--- config.mk ---
export PLATFORM = asap7
export DESIGN_NAME = soft_rst_seq_flat
export DESIGN_NICKNAME = d
export VERILOG_FILES = /design/src/rtl/soft_rst_seq_if.sv /design/src/rtl/soft_rst_seq.sv /design/src/flat_wrapper.sv
export SDC_FILE = /design/constraint.sdc
export NUM_CORES = 1
export LEC_CHECK = 0
export BUFFER_PORTS_ARGS = -buffer_cell BUFx3_ASAP7_75t_R
export CORE_MARGIN = 2.5
export CORE_UTILIZATION = 39
export CORNER = BC
export CTS_CLUSTER_DIAMETER = 20
export CTS_CLUSTER_SIZE = 10
export DETAILED_ROUTE_END_ITERATION = 6
export PLACE_DENSITY_LB_ADDON = 0.12
export SLEW_MARGIN = 20
export SYNTH_ARGS = -nofsm -noshare
export SYNTH_HDL_FRONTEND = slang
export SYNTH_SLANG_ARGS = --single-unit
export TNS_END_PERCENT = 10
--- constraint.sdc ---
# times in ps, capacitances in fF
create_clock -name i_cfg_clk -period 550 [get_ports i_cfg_clk]
set_clock_uncertainty 10 [all_clocks]
set_input_delay 0 -clock i_cfg_clk [delete_from_list [all_inputs] [get_ports i_cfg_clk]]
set_output_delay 0 -clock i_cfg_clk [all_outputs]
set_load 0.5 [all_outputs]
--- src/rtl/soft_rst_seq_if.sv ---
// Control/status bundle between the soft reset sequencer and its environment.
// master drives the requests and lock status; slave (the sequencer) drives the resets and status.
interface soft_rst_seq_if #(
   parameter int RTW = 2
);
   logic           sw_rst_req;
   logic           sw_rx_rst_req;
   logic           rx_lock;
   logic           soft_pcs_rst_n;
   logic           soft_tx_rst_n;
   logic           soft_rx_rst_n;
   logic           busy;
   logic           link_up;
   logic           fail;
   logic [RTW-1:0] retry_cnt;
   logic [2:0]     dbg_state;

   modport master (
      output sw_rst_req, sw_rx_rst_req, rx_lock,
      input  soft_pcs_rst_n, soft_tx_rst_n, soft_rx_rst_n,
      input  busy, link_up, fail, retry_cnt, dbg_state
   );

   modport slave (
      input  sw_rst_req, sw_rx_rst_req, rx_lock,
      output soft_pcs_rst_n, soft_tx_rst_n, soft_rx_rst_n,
      output busy, link_up, fail, retry_cnt, dbg_state
   );
endinterface

--- src/rtl/soft_rst_seq.sv ---
// Soft PCS/TX/RX reset sequencer in the cfg clock domain: PCS, then TX, then RX, then wait
// for RX lock, retrying RX-only reset on lock timeout or lock loss.
module soft_rst_seq #(
   parameter int CNT_W        = 16,
   parameter int PCS_HOLD_CYC = 16,
   parameter int TX_DLY_CYC   = 8,
   parameter int RX_DLY_CYC   = 8,
   parameter int LOCK_TMO_CYC = 1024,
   parameter int MAX_RETRY    = 3
) (
   input  logic                i_cfg_clk,
   input  logic                i_cfg_rst_n,
   soft_rst_seq_if.slave       bus
);
   localparam int RTW = $clog2(MAX_RETRY + 1);

   if (PCS_HOLD_CYC < 1 || PCS_HOLD_CYC >= (2 ** CNT_W) ||
       TX_DLY_CYC   < 1 || TX_DLY_CYC   >= (2 ** CNT_W) ||
       RX_DLY_CYC   < 1 || RX_DLY_CYC   >= (2 ** CNT_W) ||
       LOCK_TMO_CYC < 1 || LOCK_TMO_CYC >= (2 ** CNT_W) ||
       MAX_RETRY    < 1) begin : g_bad_param
      $error("soft_rst_seq: cycle parameter out of range for CNT_W");
   end

   localparam logic [CNT_W-1:0] PCS_END   = CNT_W'(PCS_HOLD_CYC - 1);
   localparam logic [CNT_W-1:0] TX_END    = CNT_W'(TX_DLY_CYC - 1);
   localparam logic [CNT_W-1:0] RX_END    = CNT_W'(RX_DLY_CYC - 1);
   localparam logic [CNT_W-1:0] LOCK_END  = CNT_W'(LOCK_TMO_CYC - 1);
   localparam logic [RTW-1:0]   RETRY_MAX = RTW'(MAX_RETRY);

   typedef enum logic [2:0] {
      S_PCS  = 3'd0,
      S_TX   = 3'd1,
      S_RX   = 3'd2,
      S_LOCK = 3'd3,
      S_UP   = 3'd4,
      S_FAIL = 3'd5
   } state_t;

   state_t           state_q;
   logic [CNT_W-1:0] cnt_q;
   logic [RTW-1:0]   retry_q;
   logic             pcs_rst_n_q;
   logic             tx_rst_n_q;
   logic             rx_rst_n_q;
   logic             busy_q;
   logic             link_up_q;
   logic             fail_q;

   // Every branch assigns the full output set for its target state so the
   // registered outputs always match state_q on the same edge.
   always_ff @(posedge i_cfg_clk) begin
      if (!i_cfg_rst_n || bus.sw_rst_req) begin
         state_q     <= S_PCS;
         cnt_q       <= '0;
         retry_q     <= '0;
         pcs_rst_n_q <= 1'b0;
         tx_rst_n_q  <= 1'b0;
         rx_rst_n_q  <= 1'b0;
         busy_q      <= 1'b1;
         link_up_q   <= 1'b0;
         fail_q      <= 1'b0;
      end else begin
         cnt_q <= cnt_q + 1'b1;
         case (state_q)
            S_PCS: begin
               if (cnt_q == PCS_END) begin
                  state_q     <= S_TX;
                  cnt_q       <= '0;
                  pcs_rst_n_q <= 1'b1;
               end
            end
            S_TX: begin
               if (cnt_q == TX_END) begin
                  state_q    <= S_RX;
                  cnt_q      <= '0;
                  tx_rst_n_q <= 1'b1;
               end
            end
            S_RX: begin
               if (cnt_q == RX_END) begin
                  state_q    <= S_LOCK;
                  cnt_q      <= '0;
                  rx_rst_n_q <= 1'b1;
               end
            end
            S_LOCK: begin
               if (bus.sw_rx_rst_req) begin
                  state_q    <= S_RX;
                  cnt_q      <= '0;
                  retry_q    <= '0;
                  rx_rst_n_q <= 1'b0;
               end else if (bus.rx_lock) begin
                  state_q   <= S_UP;
                  cnt_q     <= '0;
                  busy_q    <= 1'b0;
                  link_up_q <= 1'b1;
               end else if (cnt_q == LOCK_END) begin
                  cnt_q      <= '0;
                  rx_rst_n_q <= 1'b0;
                  if (retry_q == RETRY_MAX) begin
                     state_q <= S_FAIL;
                     busy_q  <= 1'b0;
                     fail_q  <= 1'b1;
                  end else begin
                     state_q <= S_RX;
                     retry_q <= retry_q + 1'b1;
                  end
               end
            end
            S_UP: begin
               cnt_q <= '0;
               if (bus.sw_rx_rst_req || !bus.rx_lock) begin
                  state_q    <= S_RX;
                  retry_q    <= '0;
                  rx_rst_n_q <= 1'b0;
                  busy_q     <= 1'b1;
                  link_up_q  <= 1'b0;
               end
            end
            S_FAIL: begin
               cnt_q <= '0;
               if (bus.sw_rx_rst_req) begin
                  state_q <= S_RX;
                  retry_q <= '0;
                  busy_q  <= 1'b1;
                  fail_q  <= 1'b0;
               end
            end
            default: begin
               state_q     <= S_PCS;
               cnt_q       <= '0;
               retry_q     <= '0;
               pcs_rst_n_q <= 1'b0;
               tx_rst_n_q  <= 1'b0;
               rx_rst_n_q  <= 1'b0;
               busy_q      <= 1'b1;
               link_up_q   <= 1'b0;
               fail_q      <= 1'b0;
            end
         endcase
      end
   end

   assign bus.soft_pcs_rst_n = pcs_rst_n_q;
   assign bus.soft_tx_rst_n  = tx_rst_n_q;
   assign bus.soft_rx_rst_n  = rx_rst_n_q;
   assign bus.busy           = busy_q;
   assign bus.link_up        = link_up_q;
   assign bus.fail           = fail_q;
   assign bus.retry_cnt      = retry_q;
   assign bus.dbg_state      = state_q;
endmodule

--- src/flat_wrapper.sv ---
// flat-port wrapper written by rule: the top's interface ports become plain ports
module soft_rst_seq_flat 
#(
   parameter int CNT_W        = 16,
   parameter int PCS_HOLD_CYC = 16,
   parameter int TX_DLY_CYC   = 8,
   parameter int RX_DLY_CYC   = 8,
   parameter int LOCK_TMO_CYC = 1024,
   parameter int MAX_RETRY    = 3
)
  (i_cfg_clk, i_cfg_rst_n, bus_sw_rst_req, bus_sw_rx_rst_req, bus_rx_lock, bus_soft_pcs_rst_n, bus_soft_tx_rst_n, bus_soft_rx_rst_n, bus_busy, bus_link_up, bus_fail, bus_retry_cnt, bus_dbg_state);
  soft_rst_seq_if #(.RTW((2))) bus_i ();
  input  logic i_cfg_clk;
  input  logic i_cfg_rst_n;
  input wire logic [$bits(bus_i.sw_rst_req)-1:0] bus_sw_rst_req;
  input wire logic [$bits(bus_i.sw_rx_rst_req)-1:0] bus_sw_rx_rst_req;
  input wire logic [$bits(bus_i.rx_lock)-1:0] bus_rx_lock;
  output wire logic [$bits(bus_i.soft_pcs_rst_n)-1:0] bus_soft_pcs_rst_n;
  output wire logic [$bits(bus_i.soft_tx_rst_n)-1:0] bus_soft_tx_rst_n;
  output wire logic [$bits(bus_i.soft_rx_rst_n)-1:0] bus_soft_rx_rst_n;
  output wire logic [$bits(bus_i.busy)-1:0] bus_busy;
  output wire logic [$bits(bus_i.link_up)-1:0] bus_link_up;
  output wire logic [$bits(bus_i.fail)-1:0] bus_fail;
  output wire logic [$bits(bus_i.retry_cnt)-1:0] bus_retry_cnt;
  output wire logic [$bits(bus_i.dbg_state)-1:0] bus_dbg_state;
  assign bus_i.sw_rst_req = bus_sw_rst_req;
  assign bus_i.sw_rx_rst_req = bus_sw_rx_rst_req;
  assign bus_i.rx_lock = bus_rx_lock;
  assign bus_soft_pcs_rst_n = bus_i.soft_pcs_rst_n;
  assign bus_soft_tx_rst_n = bus_i.soft_tx_rst_n;
  assign bus_soft_rx_rst_n = bus_i.soft_rx_rst_n;
  assign bus_busy = bus_i.busy;
  assign bus_link_up = bus_i.link_up;
  assign bus_fail = bus_i.fail;
  assign bus_retry_cnt = bus_i.retry_cnt;
  assign bus_dbg_state = bus_i.dbg_state;
  soft_rst_seq #(.CNT_W(CNT_W), .PCS_HOLD_CYC(PCS_HOLD_CYC), .TX_DLY_CYC(TX_DLY_CYC), .RX_DLY_CYC(RX_DLY_CYC), .LOCK_TMO_CYC(LOCK_TMO_CYC), .MAX_RETRY(MAX_RETRY)) u_core (.i_cfg_clk(i_cfg_clk), .i_cfg_rst_n(i_cfg_rst_n), .bus(bus_i));
endmodule
### Word-level counts from Yosys, hierarchy flattened

Cells that the tools add are included.

* flip-flop bits (word level): 27
* word-level logic and storage cells: 110
* output and inout port bits: 11

* reductions and logical operators: 20
* add/subtract/negate cells: 2
* bitwise logic cells: 6
* equal/unequal tests: 25
* muxes and demuxes: 48

Operators with widths (number)
* 16-bit 2-to-1 mux: 5
* 16-bit case mux with 3 select lines: 1
* 3-bit 2-to-1 mux: 9
* 6-bit AND reduction: 4
* 1-bit 2-to-1 mux: 19
* 3-bit case mux with 6 select lines: 1
* 16-bit by 1-bit adder with 16-bit output, second input constant: 1
* 16-bit by 10-bit == test with 1-bit output, second input constant: 1
* 16-bit by 3-bit == test with 1-bit output, second input constant: 1
* 16-bit by 4-bit == test with 1-bit output, second input constant: 1
* 2-bit 2-to-1 mux: 6
* 2-bit by 1-bit != test with 1-bit output, second input constant: 6
* 5-bit OR reduction: 2
* 3-bit by 2-bit != test with 1-bit output, second input constant: 3
* 2-bit != test, second input constant: 4
* 1-bit case mux with 4 select lines: 2
* 2-bit case mux with 4 select lines: 1
* 4-bit OR reduction: 2
* 3-bit by 2-bit == test with 1-bit output, second input constant: 2
* 3-bit == test, second input constant: 2
* 3-bit != test, second input constant: 2
* 1-bit NOT: 6
* 1-bit case mux with 3 select lines: 2
* 3-bit OR reduction: 2
* other kinds (12): 16

### Depth between registers and ports, before layout

Gate-level depths: netlist of run 1.

* depth after elaboration: 6
* mapped depth: 8
* gate-level depth less buffers: 5

### Worst setup path before layout of run 1

OpenSTA, ideal clock, no wires.

* kind: register -> register
* start: reg u_core.cnt_q[0]
* end: reg u_core.busy_q (netlist: u_core.bus.busy)
* period minus slack after synthesis: 245.1 ps
* setup slack: 304.9 ps
* cell stages (with the launch flop): 9
* data arrival time: 224.8 ps
* data required time: 529.7 ps
* path buffers: 3
* path through: DFFHQNx1 -> BUFx6f -> OR4x1 -> BUFx6f -> OR4x1 -> BUFx6f -> OR5x1 -> AND5x1 -> OR4x1

* cells in the longest elaborated chain, start to end: 3

Ends and longest elaborated chain
* start: declaration: line soft_rst_seq.sv:41 `logic [CNT_W-1:0] cnt_q;`
* start signal: assignment: line soft_rst_seq.sv:64 `cnt_q <= cnt_q + 1'b1;`
* 16-bit by 10-bit == test with 1-bit output: line soft_rst_seq.sv:98 `end else if (cnt_q == LOCK_END) begin`
* 3-bit by 2-bit != test with 1-bit output (no source line)
* 6-bit AND reduction (no source line)
* end signal: assignment: line soft_rst_seq.sv:96 `busy_q <= 1'b0;`
* end signal: assignment: line soft_rst_seq.sv:103 `busy_q <= 1'b0;`
* end signal: assignment: line soft_rst_seq.sv:117 `busy_q <= 1'b1;`
* end: declaration: line soft_rst_seq.sv:46 `logic busy_q;`

No other way between the ends.
A chain may end at the register's enable or synchronous reset.

### Worst setup path in the final report of run 1

* start: reg u_core.cnt_q[0]
* end: reg u_core.cnt_q[13]

* cells in the longest elaborated chain, start to end: 5
* elaborated cells between the ends (all ways): 10
* classes of those cells: add/sub (1); eq/ne (3); mux (6)

Ends and longest elaborated chain
* 16-bit by 1-bit adder with 16-bit output / 16-bit by 10-bit == test with 1-bit output (equally long branches): line soft_rst_seq.sv:64, soft_rst_seq.sv:98
* 16-bit 2-to-1 mux: line soft_rst_seq.sv:98
* 16-bit 2-to-1 mux: line soft_rst_seq.sv:93 `end else if (bus.rx_lock) begin`
* 16-bit 2-to-1 mux: line soft_rst_seq.sv:88 `if (bus.sw_rx_rst_req) begin`
* 16-bit case mux with 3 select lines *: line soft_rst_seq.sv:65 `case (state_q)`

Mark *: on every way between the ends. The rest lies on a longest branch, timed or not.

==> results of run 1 <==
==> cells by family (layout without fill, tap and decap cells) <==
logic type	Yosys count	count (layout)	share of synthesized area
DFF	27	27	0.355
xor gates and xnor gates	6	6	0.0434
buffers and inverters	27	50	0.0749
AOI/OAI and AO/OA	42	42	0.222
and+or+nand+nor	70	70	0.305
==> sequential cells by signal, indices dropped and copies added (netlist names) <==
name                       count
u_core.bus.link_up             1
u_core.bus.retry_cnt           2
u_core.bus.soft_rx_rst_n       1
u_core.bus.soft_tx_rst_n       1
u_core.bus.fail                1
u_core.bus.busy                1
u_core.bus.dbg_state           3
u_core.cnt_q                  16
u_core.bus.soft_pcs_rst_n      1
==> where the power goes <==
part           internal (uW)  switching, uW  total [uW]
Clock                   31.9           24.7        56.6
Sequential              73.9          0.562        74.5
Combinational           3.25           3.21        6.47
Total                    109           28.5         137
==> metal layers <==
| metal | GRT usage | wire length [um] |
|---|---|---|
| M7 | 0 | 0 |
| M5 | 0.00906 | 10 |
| M2 | 0.0730 | 170 |
| M3 | 0.0624 | 205 |
| M6 | 0 | 0 |
| M4 | 0.00888 | 26 |
==> per-stage QoR <==
step	utilization	power (uW)
2_1_floorplan	-	81.1
3_3_place_gp	0.446	82.3
3_5_place_dp	0.446	82.3
4_1_cts	0.475	139
5_1_grt	0.475	141
6_report	0.475	137
==> final cells by class <==
type,count,area [um2],share of cell area
timing repair buffer,28,2.26,0.0876
inverter,18,0.787,0.0305
multi-input combinational,118,12.7,0.490
sequential,27,7.87,0.305
tap,54,1.57,0.0610
clock buffer,4,0.656,0.0254
==> critical path, cell delays in order, from the launching register on <==
cell and delay, ps:
DFFHQNx1 58, OR4x1 50, OR4x1 56, OA211x2 41, OA211x2 40, OA211x2 38
==> synth_stat cells <==
master	instances
NAND2x1	10
OR2x2	1
OR5x1	1
NAND3x1	2
NOR2x1	6
OA21x2	6
OA211x2	11
AOI22x1	1
INVx1	18
DFFHQNx1	27
XOR2x2	6
OA22x2	1
NOR3x1	3
AOI21x1	2
AO221x1	1
OAI22x1	1
AND2x2	11
BUFx6f	3
AND4x1	3
AND5x1	3
AOI211x1	2
AND3x1	15
AO32x1	2
OR4x1	8
OAI21x1	7
BUFx2	6
AOI221x1	1
OR3x1	7
AO21x1	7
==> how the worst min path moves through the flow <==
stage / cells past startpoint / slack (ps) / endpoint
after global placement: 3 / 13 / u_core.bus.soft_tx_rst_n
final: 6 / 3 / u_core.bus.retry_cnt[1]
after CTS: 6 / 2 / u_core.bus.retry_cnt[1]
after global routing: 6 / 3 / u_core.bus.retry_cnt[1]
after floorplan: 2 / -3 / u_core.bus.soft_tx_rst_n
after detailed placement: 3 / 14 / u_core.bus.soft_tx_rst_n
==> qor.csv, run 1 <==
metric,value,unit
Cells after DPL,232,
CTS sink count,27,
number of CTS-inserted buffers,3,
Rel. slew slack,0.611,
most frequent cells in the layout,"27 x DFFHQNx1, 18 x INVx1, 16 x BUFx2",
P per Cell Area,5330,nW/um2
"Max FO, Critical Path",16,
# resized after CTS,0,
status,finished clean,
"Clk Latency, worst-skew pair",39,ps
num rows,27,
worst slew pin tran,125,ps
I/O Pins,16,
DIE WIDTH,12.5,um
Initial DRT Pass Iterations,3,
Hold Buf Count CTS,13,
"Cell Area, Synth",22.2,um2
number of global-route vias before repair,1518,
cells after synthesis,172,
fillers,270,
R2R Setup Slk,253,ps
critical path endpoint,u_core.cnt_q[13],
share of layout cells above drive strength 1,0.349,
R2R depth,5,
"Arr. time, crit path",326,ps
sequential cell area fraction in the yosys report,0.355,
CP endpoint kind,flip-flop,
CTS tree,built,
antenna cells,0,
# port buffers,15,
Final Cycle Share,0.540,
via/cell ratio,6.44,
gr usage total,0.0318,
Starting Density,0.408,
r2r startpoint,u_core.cnt_q[0],
Final Hold Viols,0,
minimum clock period,297,ps
"top cells by area, synth","DFFHQNx1 35%, AND3x1 5.9%, OA211x2 5.8%",
WL/cell,1.66,um
hold_sp,bus_sw_rst_req,
Final Max Slew Viols,0,
"Reg clk slew, reported paths",37,ps
Lkg Pwr,0.0165,uW
Critical Path RT,579,ps
H-tree depth,1,
Yosys top cell by area,DFFHQNx1,
largest net degree at the start of global routing,23,
HPWL Detailed,319,um
DR iter-0 viols,19,
Area after DPL,24.2,um2
TNS Setup,0,ps
Setup WS post-layout,253,ps
Bufs on Longest Clock Path,2,
Root Buffer,BUFx2,
average instance area after synthesis,0.129,um2
post-detailed-route count of antenna-violating nets,0,
"FF+latch count, synth",27,
Die ar.,157,um2
Max Freq,3370,MHz
core area,54.3,um2
P&R area growth vs syn,16.3,%
Max-Cap Viols,0,
"commonest non-fill, non-tap cell in the layout",DFFHQNx1,
Final setup viols,0,
dpl ws,252,ps
"Setup Fix Bufs, Post-CTS",0,
CP Launch Point,u_core.cnt_q[0],
grt ovf,0,
worst hold path class,input pin to flip-flop,
RSZ-0062 raised after global routing,false,
Vias,1603,
Finished Cell Area,25.8,um2
die height,12.5,um
critical path type,flip-flop to flip-flop,
DRC,0,
Startpoint Class,flip-flop,
reg2reg end,u_core.cnt_q[13],
Final #Nets,201,
peak supply drop,1.65,mV
yosys warns,1,
post-synth cell types,29,
fin cells,249,
first-pass GRT wire length,691,um
hold_ws,3.48,ps
Post-Syn Nets,177,
GP Congestion,0.534,
Yosys top cell area share,0.355,
Post-Route WL,413,um
Note: power is estimated with default switching activity, not from simulation.
==> inputs of run 2 (changes only) <==
- clock period: 550 -> 269 ps (I/O delays scaled with it)
==> qor.csv, run 2 (synthesis results as in run 1) <==
metric,value,unit,change
status,finished clean,,
Rel. slew slack,0.826,,+0.215
RSZ-0062 raised after global routing,false,,
Int Pwr,178,uW,+64%
post-detailed-route count of antenna-violating nets,0,,unchanged
DRC,0,,unchanged
gr usage total,0.0340,,+0.00221
CTS tree,built,,
largest net degree at the start of global routing,16,,-30%
peak supply drop,2.15,mV,+30%
Final Max Slew Viols,0,,unchanged
grt ovf,0,,unchanged
reg2reg end,u_core.bus.fail,,
DR iter-0 viols,32,,+13
R2R Setup Slk,22,ps,-231 ps
num rows,27,,unchanged
Vias,1612,,+0.56%
number of global-route vias before repair,1635,,+7.7%
DIE WIDTH,12.5,um,unchanged
Final Cycle Share,0.918,,+0.378
Clk pwr share,0.283,,-0.128
Die ar.,157,um2,unchanged
Max-Cap Viols,0,,unchanged
Final #Nets,209,,+4.0%
HPWL Detailed,337,um,+5.7%
r2r startpoint,u_core.cnt_q[4],,
P&R area growth vs syn,17.9,%,
"Max FO, Critical Path",5,,-11
Net Switching,53.4,uW,+88%
Bufs on Longest Clock Path,2,,unchanged
most flop-heavy register,u_core.cnt_q,,
share of layout cells above drive strength 1,0.374,,+0.0257
Hold Crit Depth,5,,-1
P per Cell Area,8860,nW/um2,+66%
antenna cells,0,,unchanged
Critical Path RT,290,ps,-289 ps
first-pass GRT wire length,741,um,+7.2%
GP Congestion,0.552,,+3.5%
Root Buffer,BUFx2,,
number of CTS-inserted buffers,3,,unchanged
minimum clock period,247,ps,-50.1 ps
# resized after CTS,0,,unchanged
CTS sink count,27,,unchanged
Finished Cell Area,26.2,um2,+1.4%
Max Freq,4050,MHz,+20%
switching part of the total power,0.230,,+0.0233
max reg flops,16,,unchanged
Comb power frac,0.065,,+0.018
"Reg clk slew, reported paths",34,ps,-3 ps
worst hold path class,input pin to flip-flop,,
most frequent cells in the layout,"27 x DFFHQNx1, 24 x BUFx3, 18 x INVx1",,
via/cell ratio,6.27,,-2.6%
core area,54.3,um2,unchanged
hold_sp,i_cfg_rst_n,,
Initial DRT Pass Iterations,4,,+1
Startpoint Class,flip-flop,,
Area after DPL,25.0,um2,+3.3%
TNS Setup,0,ps,unchanged
Post-Route WL,432,um,+4.6%
die height,12.5,um,unchanged
critical path type,flip-flop to flip-flop,,
R2R depth,7,,+2
I/O Pins,16,,unchanged
CP endpoint kind,flip-flop,,
WL/cell,1.68,um,+1.3%
Starting Density,0.408,,unchanged
# port buffers,15,,unchanged
Lkg Pwr,0.0172,uW,+4.5%
"Arr. time, crit path",268,ps,-58 ps
Worst Hold End,u_core.bus.retry_cnt[1],,
share of power burned in registers,0.653,,+0.111
worst slew pin tran,55.8,ps,-68.7 ps
H-tree depth,1,,unchanged
Final setup viols,0,,unchanged
Final Hold Viols,0,,unchanged
"commonest non-fill, non-tap cell in the layout",DFFHQNx1,,
"Clk Latency, worst-skew pair",38,ps,about the same
[run 2: power by group through the flow]
stage	sequential [uW]	combinational [uW]	clock, uW
2_1_floorplan	157	8.25	0
3_3_place_gp	157	12.2	0
3_5_place_dp	157	12.3	0
4_1_cts	151	15.0	67.3
5_1_grt	151	15.7	71.6
6_report	151	15.0	65.6
[run 2: metal layers]
| metal | up-vias | track usage | wire length, um |
|---|---|---|---|
| M1 | 677 | - | - |
| M6 | 0 | 0 | 0 |
| M5 | 0 | 0.0103 | 17 |
| M7 | - | 0 | 0 |
| M4 | 19 | 0.00839 | 24 |
| M2 | 851 | 0.0774 | 184 |
| M3 | 65 | 0.0676 | 205 |
[run 2: critical path, cell delays in order (launching register included)]
cell and delay [ps]:
DFFHQNx1 53, OR4x1 38, OR4x1 36, OR5x1 41, OR3x1 23, BUFx2 14
AOI211x1 9, BUFx2 15
[run 2: per-stage QoR]
| stage | util | total power (uW) | hold WS [ps] | setup WS [ps] | instances |
|---|---|---|---|---|---|
| finish | 0.481 | 232 | 1.83 | 22.1 | 257 |
| floorplan | - | 166 | -2.95 | 23.9 | 172 |
| global placement | 0.460 | 169 | 13.3 | 31.7 | 241 |
| global route | 0.481 | 239 | 0.806 | 15.1 | 257 |
| detailed placement | 0.460 | 170 | 13.4 | 26.9 | 241 |
| CTS | 0.481 | 234 | 0.0327 | 24.2 | 257 |
[run 2: how the worst max path moves through the flow]
stage                               start               to  slack (ps)  depth (start not counted)
after CTS                 u_core.cnt_q[4]  u_core.bus.fail          24                          7
after global routing      u_core.cnt_q[4]  u_core.bus.fail          15                          7
final                     u_core.cnt_q[4]  u_core.bus.fail          22                          7
after floorplan           u_core.cnt_q[0]  u_core.bus.busy          24                          8
after detailed placement  u_core.cnt_q[4]  u_core.cnt_q[4]          27                          6
after global placement    u_core.cnt_q[4]  u_core.cnt_q[4]          32                          6
[run 2: layout make-up]
| class | instances | area, um2 |
|---|---|---|
| flip-flops and latches | 27 | 7.87 |
| repair buffers | 36 | 2.97 |
| clock buffers | 4 | 0.292 |
| well taps | 54 | 1.57 |
| fillers | 289 | 28.2 |
| multi-input cells | 118 | 12.7 |
| inverters | 18 | 0.787 |
[run 2: what timing repair did]
item	4_1_cts	5_1_grt
hold buffers	12	0
setup buffers	0	0
hold endpoints to repair	11	0
==> inputs of run 3 (changes only) <==
- CTS_BUF_LIST: default -> BUFx4_ASAP7_75t_R BUFx8_ASAP7_75t_R
==> qor.csv, run 3 (synthesis results as in run 1) <==
metric,value,unit,change
status,finished clean,,
# port buffers,15,,unchanged
most flop-heavy register,u_core.cnt_q,,
minimum clock period,243,ps,-3.88 ps
gr usage total,0.0338,,-0.000214
"Arr. time, crit path",269,ps,about the same
Rel. slew slack,0.827,,+0.00179
CTS sink count,27,,unchanged
worst slew pin tran,55.2,ps,-0.572 ps
Root Buffer,BUFx4,,
final core occ,0.485,,+0.00349
Initial DRT Pass Iterations,2,,-2
number of CTS-inserted buffers,3,,unchanged
number of global-route vias before repair,1623,,-0.73%
worst hold path class,input pin to flip-flop,,
"commonest non-fill, non-tap cell in the layout",DFFHQNx1,,
HPWL Detailed,337,um,unchanged
largest net degree at the start of global routing,16,,unchanged
post-detailed-route count of antenna-violating nets,0,,unchanged
H-tree depth,1,,unchanged
via/cell ratio,6.40,,+2.0%
peak supply drop,2.48,mV,+15%
first-pass GRT wire length,737,um,-0.54%
Die ar.,157,um2,unchanged
Critical Path RT,295,ps,+4 ps
GP Congestion,0.552,,unchanged
DIE WIDTH,12.5,um,unchanged
CTS tree,built,,
P per Cell Area,9430,nW/um2,+6.4%
num rows,27,,unchanged
Max-Cap Viols,0,,unchanged
Vias,1650,,+2.4%
"Reg clk slew, reported paths",23,ps,-11 ps
Final #Nets,210,,+0.48%
Final setup viols,0,,unchanged
Starting Density,0.408,,unchanged
DRC,0,,unchanged
critical path type,flip-flop to flip-flop,,
Post-Route WL,432,um,unchanged
Lkg Pwr,0.0174,uW,+1.0%
P&R area growth vs syn,18.7,%,
WL/cell,1.67,um,-0.39%
Final Max Slew Viols,0,,unchanged
I/O Pins,16,,unchanged
antenna cells,0,,unchanged
Final Hold Viols,0,,unchanged
DR iter-0 viols,34,,+6.3%
die height,12.5,um,unchanged
CP endpoint kind,flip-flop,,
RSZ-0062 raised after global routing,false,,
most frequent cells in the layout,"27 x DFFHQNx1, 24 x BUFx3, 18 x INVx1",,
fillers,285,,-1.4%
TNS Setup,0,ps,unchanged
"Max FO, Critical Path",5,,unchanged
max reg flops,16,,unchanged
Final Cycle Share,0.903,,-0.0144
Startpoint Class,flip-flop,,
core area,54.3,um2,unchanged
Max Freq,4120,MHz,+1.6%
share of layout cells above drive strength 1,0.377,,+0.00307
Bufs on Longest Clock Path,2,,unchanged
grt ovf,0,,unchanged
"Clk Latency, worst-skew pair",42,ps,+4 ps
==> run 3: worst max-delay path, cell delays in order (launching register included) <==
cell and delay [ps]:
DFFHQNx1 51, OR4x1 38, OR4x1 36, OR5x1 41, OR3x1 23, BUFx2 14
AOI211x1 9, BUFx2 15
==> run 3: layout make-up <==
| cell class | instances | area [um2] | share of cell area |
|---|---|---|---|
| Clock buffer | 4 | 0.408 | 0.0155 |
| Inverter | 18 | 0.787 | 0.0299 |
| Multi-Input combinational cell | 118 | 12.7 | 0.480 |
| Sequential cell | 27 | 7.87 | 0.299 |
| Tap cell | 54 | 1.57 | 0.0598 |
| Timing Repair Buffer | 37 | 3.05 | 0.116 |
==> run 3: repair_timing <==
action,4_1_cts,5_1_grt
hold buffers,13,0
setup buffers,0,0
endpoints found under the setup margin,0,0
resized for setup,0,0
endpoints found under the hold margin,11,0
==> run 3: power breakdown <==
group / internal (uW) / switching [uW] / total, uW
sequential: 151 / 0.350 / 151
combinational: 7.65 / 7.65 / 15.3
clock: 35.8 / 46.3 / 82.2
total: 194 / 54.3 / 249
==> run 3: per-stage QoR <==
stage                     total power, uW  std cells  hold slack (ps)  setup WS [ps]  instance area [um2]
after floorplan                       166        172            -2.95           23.9                 22.2
after global placement                169        241             13.3           31.7                 25.0
after detailed placement              170        241             13.4           26.9                 25.0
after CTS                             250        258             2.95           26.8                 26.3
after global routing                  255        258             2.86           19.3                 26.3
final                                 249        258             2.64           26.0                 26.3
==> run 3: final timing paths <==
check / from / to / slack, ps / cells after the start
setup / recovery: u_core.cnt_q[4] / u_core.bus.fail / 26 / 7
hold / removal: bus_rx_lock / u_core.bus.link_up / 3 / 5
setup reg to reg: u_core.cnt_q[4] / u_core.bus.fail / 26 / 7
hold reg to reg: u_core.cnt_q[9] / u_core.cnt_q[9] / 39 / 2
==> run 3: metal layers <==
| layer | vias up | track usage | wire length (um) |
|---|---|---|---|
| M1 | 679 | - | - |
| M7 | - | 0 | 0 |
| M6 | 0 | 0 | 0 |
| M4 | 13 | 0.00913 | 21 |
| M2 | 898 | 0.0789 | 190 |
| M5 | 0 | 0.00906 | 12 |
| M3 | 60 | 0.0658 | 207 |
